--- src/rtl/seq_alu.sv ---
// seq_alu: handshaked ALU with registered results and a one-bit-per-cycle shifter; define SEQ_ALU_BARREL_SHIFT_EN for single-cycle shifts
module seq_alu #(
    parameter int WIDTH = 64,
    parameter int CNT_W = $clog2(WIDTH) + 1
) (
    input  logic             clk,
    input  logic             rst_n,
    input  logic             in_valid,
    output logic             in_ready,
    input  logic [WIDTH-1:0] A,
    input  logic [WIDTH-1:0] B,
    input  logic [2:0]       cmd,
    output logic             out_valid,
    input  logic             out_ready,
    output logic [WIDTH-1:0] X,
    output logic [WIDTH-1:0] Y,
    output logic             busy
);
    localparam logic [2:0] op_add = 3'd1;
    localparam logic [2:0] op_sub = 3'd2;
    localparam logic [2:0] op_sll = 3'd3;
    localparam logic [2:0] op_slr = 3'd4;
    localparam logic [2:0] op_and = 3'd5;
    localparam logic [2:0] op_or  = 3'd6;
    localparam logic [2:0] op_xor = 3'd7;
    typedef enum logic [1:0] {IDLE, SHIFT, DONE} state_t;
    state_t state, state_nx;
    logic acc;
    logic [CNT_W-1:0] s;
    logic [WIDTH-1:0] rx, ry;
`ifndef SEQ_ALU_BARREL_SHIFT_EN
    logic is_shift, dir;
    logic [CNT_W-1:0] cnt;
    assign is_shift = cmd == op_sll || cmd == op_slr;
`endif
    // WIDTH is a power of two, so any set bit at or above log2(WIDTH) means B >= WIDTH
    assign s = |B[WIDTH-1:CNT_W-1] ? CNT_W'(WIDTH) : B[CNT_W-1:0];
    // Result produced at accept; iterative shifts start from X=A, Y=0
    always_comb begin
        rx = A;
        ry = '0;
        case (cmd)
            op_add: {ry[0], rx} = {1'b0, A} + {1'b0, B};
            op_sub: {ry[0], rx} = {1'b0, A} - {1'b0, B};
            op_and: rx = A & B;
            op_or:  rx = A | B;
            op_xor: rx = A ^ B;
`ifdef SEQ_ALU_BARREL_SHIFT_EN
            op_sll: {ry, rx} = {{WIDTH{1'b0}}, A} << s;
            op_slr: {rx, ry} = {A, {WIDTH{1'b0}}} >> s;
`endif
            default: ;
        endcase
    end
    // Handshake outputs and next state; DONE with out_ready may accept the next op in the same cycle
    always_comb begin
        in_ready = state == IDLE || (state == DONE && out_ready);
        out_valid = state == DONE;
        acc = in_valid && in_ready;
        state_nx = state;
`ifdef SEQ_ALU_BARREL_SHIFT_EN
        busy = 1'b0;
        if (acc) state_nx = DONE;
        else if (state == DONE && out_ready) state_nx = IDLE;
`else
        busy = state == SHIFT;
        if (acc) state_nx = (is_shift && s != '0) ? SHIFT : DONE;
        else if (state == SHIFT) state_nx = (cnt == CNT_W'(1)) ? DONE : SHIFT;
        else if (state == DONE && out_ready) state_nx = IDLE;
`endif
    end
    // State register
    always_ff @(posedge clk or negedge rst_n) begin
        if (!rst_n) state <= IDLE;
        else state <= state_nx;
    end
    // Result registers: load at accept, then shift {X,Y} one bit per SHIFT cycle
    always_ff @(posedge clk or negedge rst_n) begin
        if (!rst_n) begin
            X <= '0;
            Y <= '0;
`ifndef SEQ_ALU_BARREL_SHIFT_EN
            cnt <= '0;
            dir <= 1'b0;
`endif
        end else if (acc) begin
            X <= rx;
            Y <= ry;
`ifndef SEQ_ALU_BARREL_SHIFT_EN
            cnt <= is_shift ? s : '0;
            dir <= cmd == op_slr;
        end else if (state == SHIFT) begin
            if (dir) {X, Y} <= {X, Y} >> 1;
            else {Y, X} <= {Y, X} << 1;
            cnt <= cnt - CNT_W'(1);
`endif
        end
    end
endmodule

--- config.mk ---
export PLATFORM = asap7
export DESIGN_NAME = seq_alu
export DESIGN_NICKNAME = d
export VERILOG_FILES = /design/src/rtl/seq_alu.sv
export SDC_FILE = /design/constraint.sdc
export NUM_CORES = 1
export LEC_CHECK = 0
export ABC_AREA = 1
export BUFFER_PORTS_ARGS = -buffer_cell BUFx2_ASAP7_75t_R
export CORE_MARGIN = 1
export CORE_UTILIZATION = 56
export CORNER = TC
export DETAILED_ROUTE_END_ITERATION = 6
export PLACE_DENSITY_LB_ADDON = 0.12
export SYNTH_ARGS = -nofsm -noshare
export SYNTH_HDL_FRONTEND = slang
export SYNTH_SLANG_ARGS = --single-unit
--- constraint.sdc ---
# times in ps, capacitances in fF
create_clock -name clk -period 660 [get_ports clk]
set_clock_uncertainty 5 [all_clocks]
set_input_delay 99 -clock clk [delete_from_list [all_inputs] [get_ports clk]]
set_output_delay 99 -clock clk [all_outputs]
set_load 5 [all_outputs]
==> flow_metrics.py, run 1 <==
metrics = {
    "outcome": {
        "status": "finished clean",
    },
    "placed_design": {
        "dp_hpwl_um": 9650,
        "gp_congestion": 0.710,
        "place_ws_ps": 154,
        "port_buffers": 265,
    },
    "detailed_routing": {
        "viasPerCell": 8.17,
        "m2Wirelength_um": 3880,
        "drt_first_pass_iters": 4,
        "route.m4.wl_um": 1980,
        "dr_wl_m3_um": 5110,
        "drc_errors": 0,
        "routed_wl_um": 11400,
        "antenna_left": 0,
        "drt_iter0_markers": 751,
        "routed-via-count": 32400,
        "wl_per_cell_um": 2.87,
    },
    "clocking": {
        "cts_htree_levels": 4,
        "clkSinkCount": 138,
        "ctsLongestPathBuffers": 2,
        "hold_buffers": 0,
        "clk_root_buffer_cell": "BUFx8",
        "ctsResizeCount": 0,
        "cts_buffers": 17,
        "clock_latency_ps": 81,
        "cts_setup_buffers": 0,
        "cts_tree": "done",
        "clk_pin_slew_worst_paths_ps": 12,
    },
    "synthesis": {
        "seq_area_frac_synth_pct": 14.4,
        "synth_comb_area_leader": "compound AO/OA/AOI/OAI gates",
        "ys_async_sr_fraction_pct": 100,
        "synth-compound-area-share_pct": 36.9,
        "syn_area_per_cell_um2": 0.106,
        "ys_types": 44,
        "synthSimpleGateAreaFrac_pct": 32.0,
        "synth-main-ff-cell": "DFFASRHQNx1",
        "netlist_instances": 3435,
        "synth_xor_area_share_pct": 6.52,
        "netlist_area_um2": 364,
        "ys_ff_latch": 138,
        "synthAdderAreaFrac_pct": 0.328,
        "ys_warn_count": 1,
        "yosys-top-cells-area": "DFFASRHQNx1 (14%), OAI21x1 (13%), NAND2x1 (10%), AOI21x1 (9.8%), NOR2x1 (9.7%)",
        "synth_largest_area_cell": "DFFASRHQNx1",
        "synth.most_common_cell": "INVx1",
        "synth_top_area_share_pct": 14.4,
        "synth_commonest_cells": "INVx1 (480), NAND2x1 (428), OAI21x1 (420)",
    },
    "worst_setup_path": {
        "r2r-start": "dir",
        "path_delay_family": "compound AO/OA/AOI/OAI gates",
        "worstPathMaxFanout": 54,
        "worstPathArrival_ps": 506,
        "path_depth": 11,
        "required_ps": 717,
        "ff2ff_setup_slack_ps": 246,
        "worstSetupStartpointType": "primary input",
        "max_stage_delay_ps": 100,
        "crit_top_cell": "OAI21x1",
        "crit_chain": "BUFx2 -> INVx1 -> NAND2x1 -> NOR2x2 -> INVx2 -> OA22x2 -> OA21x2 -> OA21x2 -> OAI21x1 -> OAI21x1 -> OAI21x1",
        "worst_r2r_path_depth": 6,
        "critical_path.endpoint_type": "register",
        "crit_buf_inv": 3,
        "r2r_end": "X[8]",
        "path_class": "in -> reg",
        "cp_slowest_cell": "INVx2",
    },
    "final_layout": {
        "fin_util_pct": 60.9,
        "antenna_cells": 0,
        "drive_gt1_share_pct": 21.8,
        "area_delta_synth_final_pct": 8.02,
        "seqCellArea_um2": 52.3,
        "multiInputGateArea_um2": 276,
        "fillers": 3910,
        "fin_nets": 3856,
    },
    "sta": {
        "final_hold_viol_count": 0,
        "setup_ws_ps": 211,
        "finalSetupViolCount": 0,
        "relSlewSlack_pct": 19.8,
        "worstMarginPinSlew_ps": 257,
        "rsz0062_at_grt": "false",
        "timing.setup.tns_ps": 0,
        "fmax_ghz": 2.23,
        "slew_viol_final": 0,
        "timing.final.crit_share_pct": 68.0,
        "min_period_ps": 449,
    },
    "power_and_ir_drop": {
        "p_leak_uw": 0.320,
        "ir_worst_vdd_mv": 2.32,
        "power_uw": 1010,
        "powerDensity_nw_per_um2": 2580,
    },
    "floorplanning": {
        "coreArea_um2": 646,
        "fp.dieArea_um2": 756,
        "ioPinCount": 266,
        "num_rows": 94,
        "die_y_um": 27.5,
        "start_util_pct": 56.4,
        "die_w_um": 27.5,
    },
    "grt": {
        "first_global_vias": 28100,
        "grt_pass1_wl_um": 16400,
        "overflow": 0,
        "track_usage_pct": 17.5,
        "grt_max_degree": 131,
    },
    "job": {
        "maxCapViolCount": 0,
    },
    "min_path": {
        "hold_path_class": "in -> async",
    },
}
==> cell families (layout without fill, tap and decap cells) <==
group,count (synthesis),count (layout)
AOI/OAI and AO/OA,1235,1235
and+or+nand+nor,1232,1232
buffers and inverters,674,834
xor gates and xnor gates,147,147
DFF,138,138
adders and majority gates,8,8
other,1,138
==> layout by cell type, fill, tap and decap left out, types with 136 or more instances in the layout <==
cell	Yosys	final
NOR2x1	403	403
AND2x2	136	136
AOI21x1	305	305
NAND2x1	428	428
INVx1	480	478
OAI21x1	420	420
BUFx2	113	264
TIEHIx1	1	138
DFFASRHQNx1	138	138
AO21x1	329	329
==> flip-flops by register name (all words and copies together) (netlist names) <==
name,flops
Y,64
cnt,7
dir,1
X,64
state,2
==> how the worst max path moves through the flow <==
stage,startpoint,to,slack (ps)
after detailed placement,cmd[0],X[23],154
after floorplan,B[0],X[56],219
after global placement,A[0],X[54],160
after CTS,state[1],busy,221
after global routing,cmd[0],X[23],206
final,cmd[0],X[23],211
==> area by class of cell <==
| class | instances | area share, % |
|---|---|---|
| Clock buffer | 26 | 1.79 |
| Clock inverter | 6 | 0.133 |
| Timing Repair Buffer | 287 | 5.53 |
| Inverter | 515 | 5.89 |
| Tap cell | 236 | 1.75 |
| Sequential cell | 138 | 13.3 |
| Multi-Input combinational cell | 2622 | 70.1 |
| Tie cell | 138 | 1.53 |
==> per-stage QoR <==
stage	instances	cell area, um^2	hold WS, ps
final	3968	393	41.1
after detailed placement	3936	386	56.2
after global routing	3968	393	41.6
after floorplan	3572	370	52.2
after global placement	3936	386	55.8
after CTS	3968	393	39.9
==> layer usage <==
| metal | vias to the layer above | GRT usage [%] | share of wire [%] |
|---|---|---|---|
| M6 | 0 | 0.236 | 0.17 |
| M7 | - | 0 | 0 |
| M5 | 10 | 3.86 | 3.3 |
| M2 | 17300 | 42.3 | 34 |
| M4 | 308 | 7.02 | 17 |
| M1 | 11800 | - | - |
| M3 | 3003 | 32.8 | 45 |
==> report_power, final <==
group | total [uW] | switching [uW] | internal (uW)
Sequential | 151 | 0 | 150
Combinational | 519 | 353 | 166
Clock | 344 | 116 | 228
Power figures use the tool's default switching activity.
==> run 2: changes to the inputs <==
==> constraint.sdc (replaced) <==
# times in ps, capacitances in fF
create_clock -name clk -period 400 [get_ports clk]
set_clock_uncertainty 5 [all_clocks]
set_input_delay 60 -clock clk [delete_from_list [all_inputs] [get_ports clk]]
set_output_delay 60 -clock clk [all_outputs]
set_load 5 [all_outputs]
==> flow_metrics.py, run 2 (synthesized netlist as in run 1, its figures left out) <==
metrics = {
    "outcome": {
        "status": "finished clean",
    },
    "power_and_ir_drop": {
        "switching_share_pct": 46.4,
        "powerDensity_nw_per_um2": 4130,
        "p_leak_uw": 0.367,
        "power.internal_uw": 942,
        "combPwrFrac_pct": 55.6,
        "p_sw_uw": 815,
        "ir_worst_vdd_mv": 3.71,
        "clkPwrFrac_pct": 30.3,
        "p_seq_share_pct": 14.1,
    },
    "floorplanning": {
        "coreArea_um2": 646,
        "die_y_um": 27.5,
        "die_w_um": 27.5,
        "ioPinCount": 266,
        "start_util_pct": 56.4,
        "num_rows": 94,
        "fp.dieArea_um2": 756,
    },
    "detailed_routing": {
        "drt_iter0_markers": 698,
        "m2Wirelength_um": 3770,
        "antenna_left": 0,
        "viasPerCell": 7.90,
        "routed_wl_um": 12100,
        "routed-via-count": 34000,
        "drt_first_pass_iters": 4,
        "dr_wl_m3_um": 5540,
        "route.m4.wl_um": 2400,
        "drc_errors": 0,
        "wl_per_cell_um": 2.81,
    },
    "final_layout": {
        "seqCellArea_um2": 52.3,
        "antenna_cells": 0,
        "area_delta_synth_final_pct": 16.9,
        "fin_nets": 4198,
        "multiInputGateArea_um2": 276,
        "top_regs": "X x64, Y x64, cnt x7",
        "mostFrequentLayoutCells": "INVx1 (476), NAND2x1 (427), OAI21x1 (420), NOR2x1 (403), AO21x1 (329)",
        "fillers": 3751,
        "drive_gt1_share_pct": 28.4,
        "fin_area_um2": 426,
        "layout_commonest_cell": "INVx1",
    },
    "sta": {
        "timing.final.crit_share_pct": 94.3,
        "rsz0062_at_grt": "false",
        "timing.setup.tns_ps": 0,
        "finalSetupViolCount": 0,
        "final_hold_viol_count": 0,
        "worstMarginPinSlew_ps": 238,
        "fmax_ghz": 2.65,
        "min_period_ps": 377,
        "slew_viol_final": 0,
        "relSlewSlack_pct": 25.6,
    },
    "clocking": {
        "clock_latency_ps": 80,
        "cts_buffers": 17,
        "clk_root_buffer_cell": "BUFx8",
        "cts_htree_levels": 4,
        "cts_tree": "done",
        "ctsLongestPathBuffers": 2,
        "clkSinkCount": 138,
        "clk_pin_slew_worst_paths_ps": 13,
    },
    "worst_setup_path": {
        "worstSetupStartpointType": "register",
        "cp_slowest_cell": "DFFASRHQNx1",
        "critical_path.endpoint_type": "output pin",
        "worstPathArrival_ps": 312,
        "required_ps": 335,
        "crit_chain": "BUFx6f -> INVx2 -> NOR2x1 -> BUFx8 -> BUFx3",
        "max_stage_delay_ps": 64,
        "worstPathMaxFanout": 69,
        "path_delay_family": "buffers and inverters",
        "path_class": "reg -> out",
        "crit_buf_inv": 4,
    },
    "grt": {
        "grt_pass1_wl_um": 17500,
        "first_global_vias": 30200,
        "overflow": 0,
        "grt_max_degree": 103,
        "track_usage_pct": 18.8,
    },
    "placed_design": {
        "place_area_um2": 418,
        "gp_congestion": 0.695,
        "dp_hpwl_um": 10500,
        "port_buffers": 265,
    },
    "min_path": {
        "hold_path_class": "in -> async",
    },
    "job": {
        "maxCapViolCount": 0,
    },
}
[run 2: cell types whose count changed in the layout (fill, tap and decap cells not counted), moves of 2 or more]
cell | previous run | this run
BUFx3 | 16 | 322
BUFx6f | 4 | 37
INVx4 | 1 | 6
BUFx10 | 8 | 5
BUFx24 | 0 | 2
BUFx8 | 4 | 2
INVx1 | 478 | 476
INVx2 | 32 | 34
[run 2: through the flow]
stage	setup WS, ps	instances	util (%)	hold slack (ps)	power (uW)
2_1_floorplan	1.67	3572	-	33.8	946
3_5_place_dp	-31.2	4277	64.8	54.8	1210
5_1_grt	4.78	4310	65.9	3.88	1800
3_3_place_gp	-31.9	4277	64.8	54.2	1200
4_1_cts	0.232	4310	65.9	2.88	1740
6_report	22.7	4310	65.9	0.925	1760
[run 2: layout make-up]
type	count	area share, %
sequential	138	12.3
timing repair buffer	629	12.8
inverter	515	5.45
multi-input combinational	2622	64.8
tap	236	1.62
tie	138	1.42
clock inverter	11	0.288
clock buffer	21	1.41
[run 2: final timing paths]
path | start | to | slack, ps | depth (start not counted)
setup / recovery | state[1] | busy | 23 | 5
hold / removal | rst_n | Y[11] | 0.9 | 2
setup reg to reg | state[0] | X[62] | 35 | 7
hold reg to reg | X[27] | X[27] | 54 | 1
max in group asynchronous | rst_n | Y[28] | 213 | 3
min in group clk | out_ready | state[1] | 6 | 3
[run 2: timing repair]
item,in CTS,in global routing
resized for setup,5,2
pin swaps,0,0
hold buffers,1,0
setup buffers,0,0
hold endpoints to repair,6,0
setup endpoints to repair,1,1
[run 2: power groups by stage]
stage          combinational, uW  sequential, uW  clock, uW
2_1_floorplan                692             254          0
3_3_place_gp                 948             254          0
4_1_cts                      958             248        534
6_report                     977             248        533
3_5_place_dp                 957             254          0
5_1_grt                     1000             248        548
[run 2: routing by layer]
layer / track usage [%] / part of all wire, % / vias to the layer above
M1: - / - / 12400
M2: 42.2 / 31 / 18100
M3: 36.2 / 46 / 3134
M4: 10.1 / 20 / 337
M5: 3.86 / 3.2 / 14
M6: 0 / 0.12 / 0
M7: 0 / 0 / -
==> run 3: changes to the inputs <==
==> constraint.sdc (replaced) <==
# times in ps, capacitances in fF
create_clock -name clk -period 430 [get_ports clk]
set_clock_uncertainty 5 [all_clocks]
set_input_delay 64.5 -clock clk [delete_from_list [all_inputs] [get_ports clk]]
set_output_delay 64.5 -clock clk [all_outputs]
set_load 5 [all_outputs]
==> flow_metrics.py, run 3 (synthesized netlist as in run 1, its figures left out) <==
metrics = {
    "outcome": {
        "status": "finished with violations",
        "violations": "hold timing",
    },
    "worst_setup_path": {
        "worstPathMaxFanout": 69,
        "required_ps": 361,
        "worstPathArrival_ps": 338,
        "worst_r2r_path_depth": 8,
        "worstSetupStartpointType": "register",
        "ff2ff_setup_slack_ps": 57,
        "critPathLaunch": "state[1]",
        "r2r_end": "X[6]",
        "critical_path.endpoint_type": "output pin",
        "path_class": "reg -> out",
        "r2r-start": "state[0]",
        "crit_end": "busy",
    },
    "power_and_ir_drop": {
        "ir_worst_vdd_mv": 3.59,
        "powerDensity_nw_per_um2": 3940,
        "switching_share_pct": 45.8,
        "p_seq_share_pct": 14.5,
        "p_sw_uw": 729,
        "power.internal_uw": 862,
        "clkPwrFrac_pct": 33.3,
        "p_leak_uw": 0.336,
        "combPwrFrac_pct": 52.2,
    },
    "floorplanning": {
        "fp.dieArea_um2": 756,
        "coreArea_um2": 646,
        "start_util_pct": 56.4,
        "die_w_um": 27.5,
        "ioPinCount": 266,
        "die_y_um": 27.5,
        "num_rows": 94,
    },
    "detailed_routing": {
        "antenna_left": 0,
        "wl_per_cell_um": 2.90,
        "drc_errors": 0,
        "routed_wl_um": 11800,
        "viasPerCell": 8.15,
        "routed-via-count": 33200,
        "drt_first_pass_iters": 4,
        "drt_iter0_markers": 764,
    },
    "final_layout": {
        "mostFrequentLayoutCells": "INVx1 (478), NAND2x1 (428), OAI21x1 (420), NOR2x1 (403), AO21x1 (329)",
        "layout_commonest_cell": "INVx1",
        "antenna_cells": 0,
        "top_regs": "X x64, Y x64, cnt x7",
        "area_delta_synth_final_pct": 10.9,
        "fin_nets": 3965,
        "drive_gt1_share_pct": 24.0,
    },
    "sta": {
        "final_hold_viol_count": 1,
        "fmax_ghz": 2.45,
        "holdWs_ps": -0.569,
        "timing.final.crit_share_pct": 94.8,
        "worstMarginPinSlew_ps": 220,
        "min_period_ps": 408,
        "rsz0062_at_grt": "false",
        "slew_viol_final": 0,
        "setup_ws_ps": 22.5,
        "relSlewSlack_pct": 31.3,
        "finalSetupViolCount": 0,
    },
    "clocking": {
        "clock_latency_ps": 81,
        "clkSinkCount": 138,
        "hold_buffers": 0,
        "ctsLongestPathBuffers": 2,
        "cts_buffers": 17,
        "cts_htree_levels": 4,
        "clk_root_buffer_cell": "BUFx8",
        "cts_tree": "done",
        "clk_pin_slew_worst_paths_ps": 13,
    },
    "placed_design": {
        "gp_congestion": 0.754,
        "place_ws_ps": -12.3,
        "port_buffers": 265,
        "dp_hpwl_um": 10200,
    },
    "grt": {
        "grt_pass1_wl_um": 17100,
        "first_global_vias": 29000,
        "overflow": 0,
        "grt_max_degree": 99,
        "track_usage_pct": 18.3,
    },
    "min_path": {
        "hold_path_class": "in -> async",
    },
    "job": {
        "maxCapViolCount": 0,
    },
}
[run 3: cell types whose count changed in the layout (fill, tap and decap cells not counted), sizes merged]
cell	before	now
CKINVDC	1	0
BUF	650	423
INV	525	520
[run 3: worst max-delay path, stage by stage, from the launching register on]
cell and delay (ps):
DFFASRHQNx1 60, BUFx5 47, INVx1 34, NOR2x1 24
BUFx6f 33, BUFx2 47
[run 3: timing repair]
action	4_1_cts	5_1_grt
resized for setup	3	0
setup buffers	0	0
setup endpoints to repair	1	0
[run 3: metrics by stage]
step           std cells  total power (uW)  util (%)  TNS [ps]  area, um^2
2_1_floorplan       3572               880         -         0         370
3_3_place_gp        4045              1040      61.3     -18.9         396
3_5_place_dp        4045              1050      61.3     -43.8         396
4_1_cts             4077              1580      62.5         0         404
5_1_grt             4077              1630      62.5         0         404
6_report            4077              1590      62.5         0         404
[run 3: power by group through the flow]
stage	Combinational [uW]	Clock (uW)	Sequential, uW
after floorplan	644	0	236
after global placement	805	0	236
after detailed placement	812	0	236
after CTS	812	533	231
after global routing	851	547	231
final	830	530	231
[run 3: final cells by class]
type / instances / area, um^2
Inverter: 515 / 23.2
Fill cell: 3777 / 242
Clock buffer: 27 / 7.13
Sequential cell: 138 / 52.3
Tap cell: 236 / 6.88
Clock inverter: 5 / 0.496
Multi-Input combinational cell: 2622 / 276
Timing Repair Buffer: 396 / 32.1
Tie cell: 138 / 6.04
[run 3: worst min path at each step]
stage | from | to | slack, ps | depth (start not counted)
global placement | X[27] | X[27] | 55 | 1
detailed placement | X[31] | X[31] | 56 | 1
global route | rst_n | Y[10] | 1 | 1
finish | rst_n | Y[10] | -0.6 | 1
CTS | rst_n | Y[10] | 2 | 1
floorplan | rst_n | X[0] | 38 | 0
[run 3: layer usage]
metal / global-route usage (%) / vias up / routed length [um] / part of all wire [%]
M1: - / 12000 / - / -
M2: 41.7 / 17800 / 3840 / 32
M3: 35.4 / 3027 / 5440 / 46
M4: 9.03 / 354 / 2160 / 18
M5: 3.64 / 18 / 368 / 3.1
M6: 0.220 / 0 / 26 / 0.22
M7: 0 / - / 0 / 0
